## src/rtl/finger_dancer_pkg.sv

```systemverilog
// Shared game-logic definitions for the finger-dancer judge and display stages.
package finger_dancer_pkg;

  typedef enum logic [1:0] {
    IDLE = 2'd0,
    SHOW = 2'd1,
    GAP  = 2'd2,
    DONE = 2'd3
  } state_t;

  localparam int LANES   = 4;
  localparam int SCORE_W = 8;

  // Fibonacci feedback taps for x^8 + x^6 + x^5 + x^4 + 1 (bits 7,5,4,3).
  localparam logic [7:0] LFSR_TAPS = 8'hB8;

endpackage

```

## src/rtl/pattern_lfsr.sv

```systemverilog
// 8-bit Fibonacci LFSR that picks the next target lane; steps once per adv pulse.
module pattern_lfsr
  import finger_dancer_pkg::*;
#(
  parameter logic [7:0] SEED = 8'hA5
) (
  input  logic       clk,
  input  logic       res,
  input  logic       adv,
  output logic [7:0] lfsr
);

  always_ff @(posedge clk) begin
    if (res) begin
      lfsr <= SEED;
    end else if (adv) begin
      lfsr <= {lfsr[6:0], ^(lfsr & LFSR_TAPS)};
    end
  end

endmodule

```

## src/rtl/hit_judge.sv

```systemverilog
// Round sequencer and hit/miss judge feeding the display's score/pattern/C inputs.
// Optional MISS_PENALTY_EN: every miss decrements score, floored at zero.
module hit_judge
  import finger_dancer_pkg::*;
#(
  parameter int         WINDOW_CYC = 50_000_000,
  parameter int         GAP_CYC    = 12_500_000,
  parameter int         ROUNDS     = 32,
  parameter logic [7:0] SEED       = 8'hA5
) (
  input  logic               clk,
  input  logic               res,
  input  logic               start,
  input  logic [LANES-1:0]   btn,
  output logic [LANES-1:0]   pattern,
  output logic [SCORE_W-1:0] score,
  output logic               C,
  output logic               hit,
  output logic               game_over
);

  localparam int WIN_W = $clog2(WINDOW_CYC);
  localparam int GAP_W = (GAP_CYC > 1) ? $clog2(GAP_CYC) : 1;
  localparam logic [WIN_W-1:0] WIN_LAST   = WIN_W'(WINDOW_CYC - 1);
  localparam logic [GAP_W-1:0] GAP_LAST   = GAP_W'(GAP_CYC - 1);
  localparam logic [7:0]       ROUND_LAST = 8'(ROUNDS - 1);

  function automatic logic [SCORE_W-1:0] sat_inc(input logic [SCORE_W-1:0] s);
    return (s == {SCORE_W{1'b1}}) ? s : s + 1'b1;
  endfunction

  function automatic logic [SCORE_W-1:0] miss_score(input logic [SCORE_W-1:0] s);
`ifdef MISS_PENALTY_EN
    return (s == '0) ? s : s - 1'b1;
`else
    return s;
`endif
  endfunction

  logic [LANES-1:0]   btn_p0, btn_p1, btn_p2;
  logic [LANES-1:0]   btn_edge;
  state_t             state, state_next;
  logic [WIN_W-1:0]   win_cnt, win_next;
  logic [GAP_W-1:0]   gap_cnt, gap_next;
  logic [7:0]         round, round_next;
  logic [SCORE_W-1:0] score_next;
  logic               c_next, hit_next, adv;
  logic [7:0]         lfsr;
  logic               lfsr_unused;

  pattern_lfsr #(.SEED(SEED)) u_lfsr (
    .clk  (clk),
    .res  (res),
    .adv  (adv),
    .lfsr (lfsr)
  );

  // Only the low two bits select a lane; the rest is LFSR state.
  assign lfsr_unused = ^lfsr[7:2];

  // Stage p0/p1: metastability synchroniser; p2 holds the previous level for rise detection.
  assign btn_edge  = btn_p1 & ~btn_p2;
  assign pattern   = (state == SHOW) ? (LANES'(1) << lfsr[1:0]) : '0;
  assign game_over = (state == DONE);

  always_comb begin
    state_next = state;
    win_next   = win_cnt;
    gap_next   = gap_cnt;
    round_next = round;
    score_next = score;
    c_next     = 1'b0;
    hit_next   = 1'b0;
    adv        = 1'b0;
    unique case (state)
      IDLE, DONE: begin
        if (start) begin
          state_next = SHOW;
          score_next = '0;
          round_next = '0;
          win_next   = '0;
          adv        = 1'b1;
        end
      end
      SHOW: begin
        win_next = win_cnt + 1'b1;
        // A press landing on the final window cycle is judged as a press, not a timeout.
        if (btn_edge != '0) begin
          c_next     = 1'b1;
          state_next = GAP;
          gap_next   = '0;
          if (btn_edge == pattern) begin
            hit_next   = 1'b1;
            score_next = sat_inc(score);
          end else begin
            score_next = miss_score(score);
          end
        end else if (win_cnt == WIN_LAST) begin
          c_next     = 1'b1;
          state_next = GAP;
          gap_next   = '0;
          score_next = miss_score(score);
        end
      end
      GAP: begin
        gap_next = gap_cnt + 1'b1;
        if (gap_cnt == GAP_LAST) begin
          round_next = round + 1'b1;
          if (round == ROUND_LAST) begin
            state_next = DONE;
          end else begin
            state_next = SHOW;
            win_next   = '0;
            adv        = 1'b1;
          end
        end
      end
      default: state_next = IDLE;
    endcase
  end

  always_ff @(posedge clk) begin
    if (res) begin
      btn_p0  <= '0;
      btn_p1  <= '0;
      btn_p2  <= '0;
      state   <= IDLE;
      win_cnt <= '0;
      gap_cnt <= '0;
      round   <= '0;
      score   <= '0;
      C       <= 1'b0;
      hit     <= 1'b0;
    end else begin
      btn_p0  <= btn;
      btn_p1  <= btn_p0;
      btn_p2  <= btn_p1;
      state   <= state_next;
      win_cnt <= win_next;
      gap_cnt <= gap_next;
      round   <= round_next;
      score   <= score_next;
      C       <= c_next;
      hit     <= hit_next;
    end
  end

endmodule

```

## config.mk

```make
export PLATFORM = ihp-sg13g2
export DESIGN_NAME = hit_judge
export DESIGN_NICKNAME = d
export VERILOG_FILES = /design/src/rtl/finger_dancer_pkg.sv /design/src/rtl/pattern_lfsr.sv /design/src/rtl/hit_judge.sv
export SDC_FILE = /design/constraint.sdc
export NUM_CORES = 1
export LEC_CHECK = 0
export BUFFER_PORTS_ARGS = -buffer_cell sg13g2_buf_2
export CORE_MARGIN = 20
export CORE_UTILIZATION = 45
export CTS_CLUSTER_SIZE = 5
export DETAILED_ROUTE_END_ITERATION = 10
export GPL_TIMING_DRIVEN = 0
export SYNTH_ARGS = -nofsm -noshare
export SYNTH_HDL_FRONTEND = slang
export SYNTH_HIERARCHICAL = 1
export SYNTH_SLANG_ARGS = --single-unit
```

## constraint.sdc

```tcl
create_clock -name clk -period 1.9 [get_ports clk]
set_input_delay 0 -clock clk [delete_from_list [all_inputs] [get_ports clk]]
set_output_delay 0 -clock clk [all_outputs]
set_load 0.01 [all_outputs]
```

## ihp-sg13g2_excerpts/config.mk

```make
# Some lines of ihp-sg13g2/config.mk
# A value set with ?= is a default, which the design's own settings replace.
export DONT_USE_CELLS += \
sg13g2_lgcp_1 \
sg13g2_sighold \
sg13g2_slgcp_1 \
sg13g2_dfrbp_2
export CORE_MARGIN ?= 17.5
export PLACE_DENSITY ?= 0.65
export MIN_ROUTING_LAYER    ?= Metal2
export MAX_ROUTING_LAYER    ?= Metal5
```

## ihp-sg13g2_excerpts/tech.lef

```lef
# Some lines of ihp-sg13g2/lef/sg13g2_tech.lef
LAYER Metal2
  TYPE ROUTING ;
  DIRECTION VERTICAL ;
  PITCH 0.48 ;
  WIDTH 0.20 ;
END Metal2
LAYER Metal3
  TYPE ROUTING ;
  DIRECTION HORIZONTAL ;
  PITCH 0.42 ;
  WIDTH 0.20 ;
END Metal3
LAYER Metal4
  TYPE ROUTING ;
  DIRECTION VERTICAL ;
  PITCH 0.48 ;
  WIDTH 0.20 ;
END Metal4
LAYER Metal5
  TYPE ROUTING ;
  DIRECTION HORIZONTAL ;
  PITCH 0.42 ;
  WIDTH 0.20 ;
END Metal5
# Some lines of ihp-sg13g2/lef/sg13g2_stdcell.lef
SITE CoreSite
  CLASS CORE ;
  SIZE 0.48 BY 3.78 ;
END CoreSite
```

## ihp-sg13g2_excerpts/setRC.tcl

```tcl
# Some lines of ihp-sg13g2/setRC.tcl
# kohm/um and pF/um, for estimates until the routed wires are extracted.
set_layer_rc -layer Metal2 -resistance 2.53519E-03 -capacitance 1.69121E-04
set_layer_rc -layer Metal3 -resistance 1.54329E-03 -capacitance 1.82832E-04
set_layer_rc -layer Metal4 -resistance 6.31424E-04 -capacitance 1.66454E-04
set_layer_rc -layer Metal5 -resistance 6.84051E-04 -capacitance 8.57431E-05
set_wire_rc -signal -resistance 2.07259E-03 -capacitance 1.73072E-04
set_wire_rc -clock -resistance 2.48603E-03 -capacitance 1.44812E-04
```

## ihp-sg13g2_excerpts/cells.lib

```liberty
/* An excerpt, not the whole library; the values are those that the flow read. It holds, for a
   selection of cell families, the type with the most total area after synthesis (run 1). It also
   covers part of the worst setup path after synthesis (run 1). Delay tables are given for some arcs
   of that path. The other tables are samples, cut to their first index points. Other cells,
   attributes and tables are omitted. */
/* ihp-sg13g2/lib/sg13g2_stdcell_typ_1p20V_25C.lib */
library (sg13g2_stdcell_typ_1p20V_25C) {
  delay_model : table_lookup;
  capacitive_load_unit (1,pf);
  leakage_power_unit : "1pW";
  time_unit : "1ns";
  voltage_unit : "1V";
  input_threshold_pct_fall : 50;
  input_threshold_pct_rise : 50;
  nom_temperature : 25;
  nom_voltage : 1.2;
  output_threshold_pct_fall : 50;
  output_threshold_pct_rise : 50;
  slew_lower_threshold_pct_fall : 20;
  slew_lower_threshold_pct_rise : 20;
  slew_upper_threshold_pct_fall : 80;
  slew_upper_threshold_pct_rise : 80;
  operating_conditions (sg13g2_stdcell_typ_1p20V_25C) {
    process : 1;
    temperature : 25;
    voltage : 1.2;
  }
  lu_table_template (TIMING_DELAY_7x7ds1) {
    variable_1 : input_net_transition;
    variable_2 : total_output_net_capacitance;
  }
  power_lut_template (passive_POWER_7x1ds1) {
    variable_1 : input_transition_time;
  }
  cell (sg13g2_a21oi_1) {
    area : 9.072;
    cell_leakage_power : 114.477;
    pin (Y) {
      direction : "output";
      function : "!((A1*A2)+B1)";
    }
    pin (A1) {
      direction : "input";
      capacitance : 0.00301392;
      rise_capacitance : 0.00298592;
      fall_capacitance : 0.00304192;
    }
    pin (A2) {
      direction : "input";
      capacitance : 0.00304949;
      rise_capacitance : 0.00309582;
      fall_capacitance : 0.00300316;
    }
    pin (B1) {
      direction : "input";
      capacitance : 0.00287829;
      rise_capacitance : 0.0029488;
      fall_capacitance : 0.00280779;
    }
  }
  cell (sg13g2_buf_4) {
    area : 14.5152;
    pin (X) {
      direction : "output";
      function : "A";
      timing () {
        related_pin : "A";
        timing_sense : positive_unate;
        timing_type : combinational;
        cell_fall (TIMING_DELAY_7x7ds1) {
          index_1 ("0.0186, 0.0966, 0.174, 0.3294, 0.6408, 1.263, 2.5074");
          index_2 ("0.001, 0.0936, 0.156, 0.2592, 0.432, 0.72, 1.2");
          values ( \
            "0.0624446, 0.126646, 0.162059, 0.219971, 0.3164, 0.47678, 0.744084", \
            "0.0998451, 0.165055, 0.200625, 0.258456, 0.354944, 0.515315, 0.782426", \
            "0.124525, 0.191821, 0.227359, 0.285247, 0.381483, 0.541902, 0.809068", \
            "0.159644, 0.231784, 0.267445, 0.325087, 0.421314, 0.581694, 0.848629", \
            "0.206049, 0.287523, 0.324136, 0.381138, 0.476863, 0.636349, 0.903047", \
            "0.260422, 0.356317, 0.393672, 0.451581, 0.546171, 0.704788, 0.970741", \
            "0.316414, 0.433542, 0.476436, 0.536923, 0.632485, 0.792146, 1.05667" \
          );
        }
      }
    }
    pin (A) {
      direction : "input";
      capacitance : 0.00370215;
      rise_capacitance : 0.0038592;
      fall_capacitance : 0.00354511;
    }
  }
  cell (sg13g2_dfrbpq_1) {
    area : 48.9888;
    cell_leakage_power : 510.516;
    pin (Q) {
      direction : "output";
      function : "IQ";
    }
    pin (CLK) {
      direction : "input";
      capacitance : 0.00276968;
      rise_capacitance : 0.00296935;
      fall_capacitance : 0.00253673;
      internal_power () {
        rise_power (passive_POWER_7x1ds1) {
          index_1 ("0.0186, 0.0966");
          values ( \
            "0.0110468, 0.0106605" \
          );
        }
      }
    }
    pin (D) {
      direction : "input";
      capacitance : 0.00141962;
      rise_capacitance : 0.00140953;
      fall_capacitance : 0.00142972;
    }
    pin (RESET_B) {
      direction : "input";
      capacitance : 0.00508666;
      rise_capacitance : 0.00509659;
      fall_capacitance : 0.00507838;
    }
    ff (IQ,IQN) {
      clear : "RESET_B'";
      clocked_on : "CLK";
      next_state : "D";
    }
  }
  cell (sg13g2_nor2_1) {
    area : 7.2576;
    cell_leakage_power : 82.9235;
    pin (Y) {
      direction : "output";
      function : "!(A+B)";
      timing () {
        related_pin : "B";
        timing_sense : negative_unate;
        timing_type : combinational;
        cell_rise (TIMING_DELAY_7x7ds1) {
          index_1 ("0.0186, 0.0966, 0.174, 0.3294, 0.6408, 1.263, 2.5074");
          index_2 ("0.001, 0.0234, 0.039, 0.0648, 0.108, 0.18, 0.3");
          values ( \
            "0.0354437, 0.167884, 0.257977, 0.406183, 0.654438, 1.06774, 1.75696", \
            "0.0583183, 0.203188, 0.293381, 0.442158, 0.690831, 1.10461, 1.79402", \
            "0.0706742, 0.236449, 0.327929, 0.476635, 0.725244, 1.14, 1.82824", \
            "0.0875366, 0.294866, 0.395804, 0.54924, 0.798443, 1.21217, 1.90141", \
            "0.110238, 0.382659, 0.507416, 0.682432, 0.944948, 1.36212, 2.05097", \
            "0.139966, 0.503209, 0.664244, 0.885028, 1.19355, 1.64636, 2.34522", \
            "0.178398, 0.659607, 0.878351, 1.16965, 1.5666, 2.11326, 2.89652" \
          );
        }
      }
    }
    pin (A) {
      direction : "input";
      capacitance : 0.00304068;
      rise_capacitance : 0.00301218;
      fall_capacitance : 0.00306918;
    }
    pin (B) {
      direction : "input";
      capacitance : 0.00291906;
      rise_capacitance : 0.00299277;
      fall_capacitance : 0.00284534;
    }
  }
  cell (sg13g2_o21ai_1) {
    area : 9.072;
    cell_leakage_power : 126.64;
    pin (Y) {
      direction : "output";
      function : "!((A1+A2)*B1)";
    }
    pin (A1) {
      direction : "input";
      capacitance : 0.00337155;
      rise_capacitance : 0.00346418;
      fall_capacitance : 0.00327892;
    }
    pin (A2) {
      direction : "input";
      capacitance : 0.0033406;
      rise_capacitance : 0.00352754;
      fall_capacitance : 0.00315366;
    }
    pin (B1) {
      direction : "input";
      capacitance : 0.00320963;
      rise_capacitance : 0.00329962;
      fall_capacitance : 0.00311964;
    }
  }
  cell (sg13g2_xnor2_1) {
    area : 14.5152;
    cell_leakage_power : 194.767;
    pin (Y) {
      direction : "output";
      function : "!(A^B)";
    }
    pin (A) {
      direction : "input";
      capacitance : 0.00562179;
      rise_capacitance : 0.00565498;
      fall_capacitance : 0.0055886;
    }
    pin (B) {
      direction : "input";
      capacitance : 0.00508831;
      rise_capacitance : 0.00510961;
      fall_capacitance : 0.00506701;
    }
  }
}
```

---- After elaboration in Yosys (flattened, before gate mapping) ----
Index checks and enable logic that the tools add are counted.
storage, ports and cells
  bits in registers ....................... 90
  logic and storage cells ................. 77
  memories ................................ 0
  bits in latches ......................... 0
  memory bits (writable) .................. 0
  ROM bits ................................ 0
operators by class
  $mul .................................... 0
  $add $sub $neg .......................... 4
  equal/unequal tests ..................... 15
  divide/modulo/power cells ............... 0
  muxes and demuxes ....................... 28
  shifts and indexed selects .............. 1
  reduce and logical (&&, ||, !) cells .... 14
  $lt $le $gt $ge ......................... 0
  bitwise operators ....................... 4
operators by type and width
  cell                   count
  $mux 26                3
  $pmux 26 s3            1
  $mux 24                2
  $pmux 24 s2            1
  $mux 8                 5
  $pmux 8 s2             2
  $add 26x1->26 const B  1
  $eq 26x26->1 const B   1
  $add 24x1->24 const B  1
  $eq 24x24->1 const B   1
  $add 8x1->8 const B    2
  $mux 2                 5
  $reduce_and 3->1       3
  $eq 8x5->1 const B     1
  $eq 8x8->1 const B     1
  $ne 2x2->1 const B     4
  $reduce_xor 8->1       1
  $mux 1                 6
  $pmux 2 s3             1
  $reduce_bool 2->1      3
  $reduce_and 5->1       1
  $and 4x4->4            1
  $eq 2x2->1 const B     2
  $eq 4x4->1             1
  13 further kinds       16

---- Depth between registers and ports, before layout ----
Gate-level depths: netlist (run 1).
  depth in word-level cells ............... 6
  depth in mapped cells ................... 11

---- Hierarchy ----
Netlist (run 1), hierarchy kept.
modules (own cells, without submodules)
  module        cells each  area each (um^2)  instances
  hit_judge     525         8378.8            1
  pattern_lfsr  34          667.7             1

---- Worst setup path before layout (run 1) ----
Ideal clock, no wire load.
  kind .................................... flip-flop to flip-flop
  from .................................... register gap_cnt[2]
  to ...................................... register u_lfsr.lfsr[0]
  cell stages (with the launch flop) ...... 11
  slack ................................... 329 ps
  path buffers ............................ 3
  data required time ...................... 1776 ps
  setup time .............................. 124 ps
  period minus slack after synthesis ...... 1571 ps
  arrival time ............................ 1447 ps
  path through ............................ dfrbpq_1 > and4_1 > buf_4 > nand3_1 > buf_4 > nor4_2 > a22oi_1 > nor2_1 > buf_4 > nor2b_1 > a21oi_1
on the way
  cells in the longest elaborated chain, start to end .. 3
RTL lines
  element                 RTL line            text
  from (decl)             hit_judge.sv:44     logic [GAP_W-1:0] gap_cnt, gap_next;
  from (signal assigned)  hit_judge.sv:140    gap_cnt <= gap_next;
  $eq 24x24->1            hit_judge.sv:107    if (gap_cnt == GAP_LAST) begin
  $mux 1                  hit_judge.sv:107
  $pmux 1 s2              hit_judge.sv:75     unique case (state)
  named net adv           hit_judge.sv:47     logic c_next, hit_next, adv;
  to (signal assigned)    pattern_lfsr.sv:17  lfsr <= {lfsr[6:0], ^(lfsr & LFSR_TAPS)};
  to (decl)               pattern_lfsr.sv:10  output logic [7:0] lfsr
The timed path passes the listed nets, and every way through them passes these cells.
A chain may end at the register's enable or synchronous reset.

---- Worst setup path in the final report (run 1) ----
  from .................................... register gap_cnt[2]
  to ...................................... register win_cnt[2]
on the way
  cells in the longest elaborated chain, start to end .. 3
RTL lines
  element                            RTL line          text
  $eq 24x24->1                       hit_judge.sv:107
  $ne 2x2->1 (no source line)        -
  $reduce_and 3->1 (no source line)  -
  to (signal assigned)               hit_judge.sv:139  win_cnt <= win_next;
  to (decl)                          hit_judge.sv:43   logic [WIN_W-1:0] win_cnt, win_next;
Every way passes these cells.

---- The excerpt's cells in the synthesized netlist (run 1) ----
instances and area
  cell type         count  area (um^2)
  dfrbpq_1          90     4409.0
  a21oi_1           65     589.7
  o21ai_1           43     390.1
  nor2_1            43     312.1
  xnor2_1           19     275.8
  buf_4             11     159.7
  other types (28)  288    2910.2
  total             559    9046.5

---- Cell delays on the worst setup path before layout (run 1) ----
Ideal clock, no wire load.
start of the path
  kind .................................... flip-flop to flip-flop
  clock arrival at the launching flip-flop .. 0.0000 ns
arcs
  cell type  arc       edges         input transition (ns)  load capacitance (pF)  cell delay (ns)
  dfrbpq_1   CLK to Q  rise to rise  0.0000                 0.0138                 0.1846
  and4_1     C to X    rise to rise  0.0663                 0.0039                 0.1636
  buf_4      A to X    rise to rise  0.0427                 0.0146                 0.0949
  nand3_1    C to Y    rise to fall  0.0330                 0.0036                 0.0774
  buf_4      A to X    fall to fall  0.0604                 0.0166                 0.0934
  nor4_2     B to Y    fall to rise  0.0291                 0.0200                 0.2240
  a22oi_1    B2 to Y   rise to fall  0.2326                 0.0060                 0.1142
  nor2_1     B to Y    fall to rise  0.1008                 0.0192                 0.1773
  buf_4      A to X    rise to rise  0.1788                 0.0261                 0.1649
  nor2b_1    B_N to Y  rise to rise  0.0496                 0.0031                 0.0975
  a21oi_1    A2 to Y   rise to fall  0.0450                 0.0014                 0.0553
at the end point
  arrival time ............................ 1.4472 ns
  data required time ...................... 1.7758 ns
  slack ................................... 0.3286 ns

==> results.ini, run 1 <==
[outcome]
status = finished with violations
violations = max-fanout violations

[synthesis]
seq_area_frac_synth_pct = 48.7
synth_seq_cells = 90
synthesis.area_um2 = 9050
synthCells = 559
synthFlopType = dfrbpq_1
post_synth.cell_area_avg_um2 = 16.2
yosysUniqueCellTypes = 34
ys.warnings.count = 4

[critical_path]
crit_type = flip-flop to flip-flop
r2r_slack_ns = 0.13
critPathCaptureType = flip-flop
cp.required_ns = 2.07
arrival_ns = 1.94
startpoint_type = flip-flop
cp_max_fo = 8

[sta]
setup_viol = 0
rsz0062_at_grt = no
fin_crit_sh_pct = 93.1
hold_viol_final = 0
slew_headroom_pct = 85.2
slew_violations = 0
fin_crit_ns = 1.77
finClkSkew_ns = 0.0102
worst_slew_pin_slew_ns = 0.371
drv_fanout = 1
fmax_ghz = 0.566

[routing]
vias = 4208
first_pass_iters = 4
drc = 0
viasPerCell = 5.82
routedWlPerCell_um = 21.8
detail_route.wirelength_um = 15700
dr.first_iter.drc_count = 205
ant_nets = 0

[global_route]
grt-ovfl-total = 0
grt_max_degree = 17
grt_pass1_vias = 4183
gr-usage-all-layers_pct = 6.71
antenna_found_initial = 0
grt_first_pass_wirelength_um = 26000

[layout]
drive_gt1_share_pct = 11.6
diodes = 0
final_cell_mix = tiehi (90), dfrbpq_1 (87), a21oi_1 (65)
stdcell_area_um2 = 11000
final_util_pct = 56.9
final_nets = 726
layout.cells.most_common = tiehi
syn2layout_area_growth_pct = 21.3

[die]
initial_core_util_pct = 46.9
taps = 0
core_um2 = 19300
io_pins = 22
rows = 36
die_w_um = 182
die_h_um = 182
die_area_um2 = 33000

[clock_network]
clkSinkCount = 90
clk_latency_ns = 0.30
clkSlewWorstSetupHoldPaths_ns = 0.03
cts-htree-levels = 4
clockRootBuffer = buf_8
cts_buffer_depth = 2
cts_tree = done
numCtsBuffers = 17

[power]
p_leak_uw = 0.576
ir_drop_uv = 18500
cellPowerDensity_nw_per_um2 = 442

[placed_design]
portBuffers = 21
hpwl_um = 11800
postPlaceCellArea_um2 = 10000
gp_congestion = 0.497

[hold_path]
hp-class = input pin to flip-flop

[flow_run]
cap_violations = 0

## registers in the layout (all words and copies together) (netlist names)
name,flops
win_cnt,26
gap_cnt,24
round,8
score,8
u_lfsr/lfsr,8
btn_p0,4
btn_p1,4
btn_p2,4
state,2
C,1
hit,1
## synth_stat cells, types with 2 or more instances
library cell  instances  area [um2]
a22oi_1               2        21.7
inv_1                25         136
nand3b_1             11         140
buf_4                11         160
or4_1                 2        29.0
mux2_1                5        90.7
or3_2                 6        87.1
a21oi_2               2        29.0
buf_8                 5         118
buf_2                 6        54.4
a221oi_1              6        87.1
dfrbpq_1             90        4410
nor2_1               43         312
a21oi_1              65         590
o21ai_1              43         390
and2_1                9        81.6
or2_1                 8        72.6
and3_1                4        50.8
nand3_1              23         209
nor2b_1              22         200
nand2b_1             17         154
nor3_1               21         191
nand4_1              18         196
buf_1                20         145
nor4_1                6        65.3
a21o_1                6        76.2
or3_1                16         203
tiehi                 2        14.5
nand2_1              30         218
xnor2_1              19         276
and4_1               13         189
## path summary, 6_finish.rpt
check	from	cells past startpoint	to
worst max-delay path	gap_cnt[2]	13	win_cnt[2]
worst min-delay path	start	5	state[1]
worst max register to register	gap_cnt[2]	13	win_cnt[2]
worst min register to register	btn_p0[1]	1	btn_p1[1]
## report_power, final
group	switching (uW)	internal (uW)	total, uW
sequential	28.0	2620	2650
clock	579	1270	1850
combinational	219	142	360
## worst max-delay path, cell delays in order, from the launching register on
cell and delay [ns]:
dfrbpq_2 0.20, and4_1 0.16, buf_4 0.10, nand3_1 0.08, buf_4 0.10, or4_1 0.21
buf_4 0.08, buf_2 0.12, a21o_1 0.12, buf_2 0.10, buf_4 0.09, buf_4 0.09
o21ai_1 0.11, a21oi_1 0.08
## repair_timing
action | CTS | global route
hold endpoints to repair | 7 | 0
setup endpoints to repair | 37 | 40
hold buffers | 5 | 0
pin swaps | 1 | 4
setup buffers | 1 | 6
gates resized for setup | 4 | 11
## area by class of cell
class	instances	area, um2
buffer	41	472
clock buffer	17	749
clock inverter	6	32.7
fill	1049	8300
inverter	25	136
multi-input combinational	400	4020
sequential	90	4410
tie	90	653
timing repair buffer	54	501
## cell families (layout without fill, tap and decap cells)
| kind of cell | Yosys count | after routing | synth area share [%] |
|---|---|---|---|
| XOR/XNOR | 20 | 20 | 3.21 |
| AO/OA/AOI/OAI | 124 | 124 | 13.2 |
| AND/OR/NAND/NOR | 251 | 251 | 26.9 |
| flip-flops | 90 | 90 | 48.7 |
| buffers and inverters | 67 | 143 | 6.78 |
| multiplexers | 5 | 5 | 1.00 |
| other | 2 | 90 | 0.160 |
## layer usage
layer | wire, um | track usage [%] | vias to the layer above
Metal5 | 0 | 0 | -
Metal4 | 394 | 0 | 0
Metal3 | 6700 | 10.1 | 72
Metal2 | 8640 | 17.6 | 1873
Metal1 | - | - | 2263
## through the flow
stage / worst slack (ns) / hold slack [ns] / total power [uW] / TNS (ns) / instances
3_3_place_gp: -0.150 / 0.155 / 2980 / -0.883 / 668
2_1_floorplan: 0.329 / 0.0527 / 2890 / 0 / 647
4_1_cts: 0.00307 / 0.0486 / 4880 / 0 / 718
6_report: 0.132 / 0.0682 / 4860 / 0 / 723
3_5_place_dp: -0.289 / 0.132 / 3010 / -4.31 / 689
5_1_grt: 0.000732 / 0.0839 / 5010 / 0 / 723
Power figures use the tool's default switching activity.
==> inputs of run 2 (changes only) <==
--- a/config.mk
+++ b/config.mk
@@ -5,7 +5,7 @@
 export SDC_FILE = /design/constraint.sdc
 export NUM_CORES = 1
 export LEC_CHECK = 0
-export BUFFER_PORTS_ARGS = -buffer_cell sg13g2_buf_2
+export BUFFER_PORTS_ARGS = -buffer_cell sg13g2_buf_4
 export CORE_MARGIN = 20
 export CORE_UTILIZATION = 45
 export CTS_CLUSTER_SIZE = 5
==> run 2 against run 1 <==
The run still ends with max-fanout violations unresolved; sequential power barely moved; cell count rose by 0.55%; register-to-register slack got worse by 0.02 ns; combinational power rose by 5%.
==> results.ini, run 2 (same netlist as run 1, synthesis figures left out) <==
[outcome]
status = finished with violations
violations = max-fanout violations

[global_route]
grt-ovfl-total = 0  ; unchanged
grt_max_degree = 17  ; unchanged
antenna_found_initial = 0  ; unchanged
gr-usage-all-layers_pct = 6.65  ; -0.062 points
grt_pass1_vias = 4219  ; +0.86%
grt_first_pass_wirelength_um = 25900  ; -0.61%
metal4_usage_pct = 0.284  ; +0.28 points
metal3_usage_pct = 9.97  ; -0.14 points
top_usage_layer = Metal2
grtUsagemetal2_pct = 17.2  ; -0.39 points

[routing]
dr.first_iter.drc_count = 266  ; +30%
ant_nets = 0  ; unchanged
first_pass_iters = 4  ; unchanged
detail_route.wirelength_um = 16200  ; +2.7%
vias = 4232  ; +0.57%
drc = 0  ; unchanged
viasPerCell = 5.82  ; about the same
routedWlPerCell_um = 22.2  ; +2.2%

[flow_run]
cap_violations = 0  ; unchanged

[layout]
fin_cells = 727  ; +0.55%
largest-register = win_cnt
top_regs = win_cnt x26, gap_cnt x24
final_nets = 730  ; +0.55%
layout.cells.most_common = tiehi
diodes = 0  ; unchanged
drive_gt1_share_pct = 12.1  ; +0.49 points
final_cell_mix = tiehi (90), dfrbpq_1 (87), a21oi_1 (65)
largest_register_ffs = 26  ; unchanged
fillers = 1041  ; -0.76%
syn2layout_area_growth_pct = 23.1

[clock_network]
clk_latency_ns = 0.30  ; about the same
cts-htree-levels = 4  ; unchanged
clockRootBuffer = buf_8
clkSinkCount = 90  ; unchanged
cts_tree = done
clkSlewWorstSetupHoldPaths_ns = 0.03  ; about the same
numCtsBuffers = 17  ; unchanged
cts_buffer_depth = 2  ; unchanged

[power]
p_clk_share_pct = 38.0  ; about the same
seqPwrFrac_pct = 54.3  ; -0.2 points
switching_share_pct = 17.1  ; +0.076 points
finalPower_uw = 4870  ; +0.34%
p_comb_share_pct = 7.7  ; +0.3 points
ir_drop_uv = 4900  ; -74%
cellPowerDensity_nw_per_um2 = 437  ; -1.2%
p_sw_uw = 832  ; +0.78%
p_leak_uw = 0.567  ; -1.6%
p_int_uw = 4040  ; +0.25%

[hold_path]
hp-class = input pin to flip-flop

[placed_design]
gp_congestion = 0.496  ; -0.10%
portBuffers = 21  ; unchanged
hpwl_um = 12000  ; +1.1%
dp_cells = 689  ; unchanged
pre_cts_ws_ns = -0.275  ; +0.0141 ns

[die]
taps = 0  ; unchanged
die_area_um2 = 33000  ; unchanged
die_h_um = 182  ; unchanged
initial_core_util_pct = 46.9  ; unchanged
core_um2 = 19300  ; unchanged
io_pins = 22  ; unchanged
die_w_um = 182  ; unchanged
rows = 36  ; unchanged

[sta]
setup_viol = 0  ; unchanged
fin_crit_ns = 1.79  ; +0.0206 ns
rsz0062_at_grt = no
hold_viol_final = 0  ; unchanged
slew_headroom_pct = 85.8  ; +0.64 points
finalSetupTns_ns = 0  ; unchanged
drv_fanout = 1  ; unchanged
fin_crit_sh_pct = 94.1  ; +1.1 points
finalWorstSetupSlack_ns = 0.111  ; -0.0206 ns
finClkSkew_ns = 0.0107  ; +0.000463 ns
slew_violations = 0  ; unchanged
worst_slew_pin_slew_ns = 0.355  ; -0.0159 ns
fmax_ghz = 0.559  ; -1.2%

[critical_path]
startpoint_type = flip-flop
critPathCaptureType = flip-flop
arrival_ns = 1.96  ; +0.02 ns
cp_max_fo = 8  ; unchanged
cp.required_ns = 2.07  ; about the same
crit_type = flip-flop to flip-flop

run 2: stage by stage:
stage | hold WS [ns] | cell area [um2] | util (%)
floorplan | 0.0527 | 9690 | -
CTS | 0.0292 | 11000 | 57.2
global placement | 0.154 | 9990 | 51.8
finish | 0.0477 | 11100 | 57.8
detailed placement | 0.135 | 10100 | 52.6
global route | 0.0420 | 11100 | 57.8
run 2: cell type report:
| cell class | count | area [um2] | share of cell area [%] |
|---|---|---|---|
| tie | 90 | 653 | 5.86 |
| sequential | 90 | 4410 | 39.6 |
| clock inverter | 6 | 32.7 | 0.293 |
| multi-input combinational | 400 | 4020 | 36.0 |
| inverter | 25 | 136 | 1.22 |
| buffer | 41 | 470 | 4.22 |
| timing repair buffer | 58 | 670 | 6.01 |
| clock buffer | 17 | 749 | 6.73 |
run 2: path summary, 6_finish.rpt:
path | startpoint | to | slack, ns | cells past startpoint
setup / recovery | win_cnt[15] | state[0] | 0.11 | 12
hold / removal | start | state[1] | 0.05 | 5
setup reg to reg | win_cnt[15] | state[0] | 0.11 | 12
hold reg to reg | btn_p0[2] | btn_p1[2] | 0.26 | 1
run 2: what timing repair did:
action                     4_1_cts  5_1_grt
pin swaps                        1        4
setup buffers                    1       10
hold buffers                     5        0
setup endpoints to repair       35       40
hold endpoints to repair         6        0
resized for setup                5       16
run 2: metal layers:
layer / wire length [um] / vias to the layer above
Metal4: 491 / 0
Metal3: 6690 / 102
Metal2: 8990 / 1865
Metal5: 0 / -
Metal1: - / 2265
run 2: critical path, stage by stage (launching register included):
cell	delay [ns]
dfrbpq_1	0.22
and4_1	0.18
buf_1	0.12
and4_1	0.18
nand4_1	0.14
buf_2	0.13
buf_2	0.13
nand2_1	0.05
buf_2	0.09
buf_2	0.13
buf_2	0.12
buf_4	0.12
a21oi_1	0.05
run 2: power groups by stage:
stage | registers (uW) | clock network, uW | logic [uW]
finish | 2650 | 1850 | 377
global route | 2650 | 1960 | 416
CTS | 2650 | 1890 | 361
detailed placement | 2670 | 0 | 349
global placement | 2670 | 0 | 321
floorplan | 2660 | 0 | 235
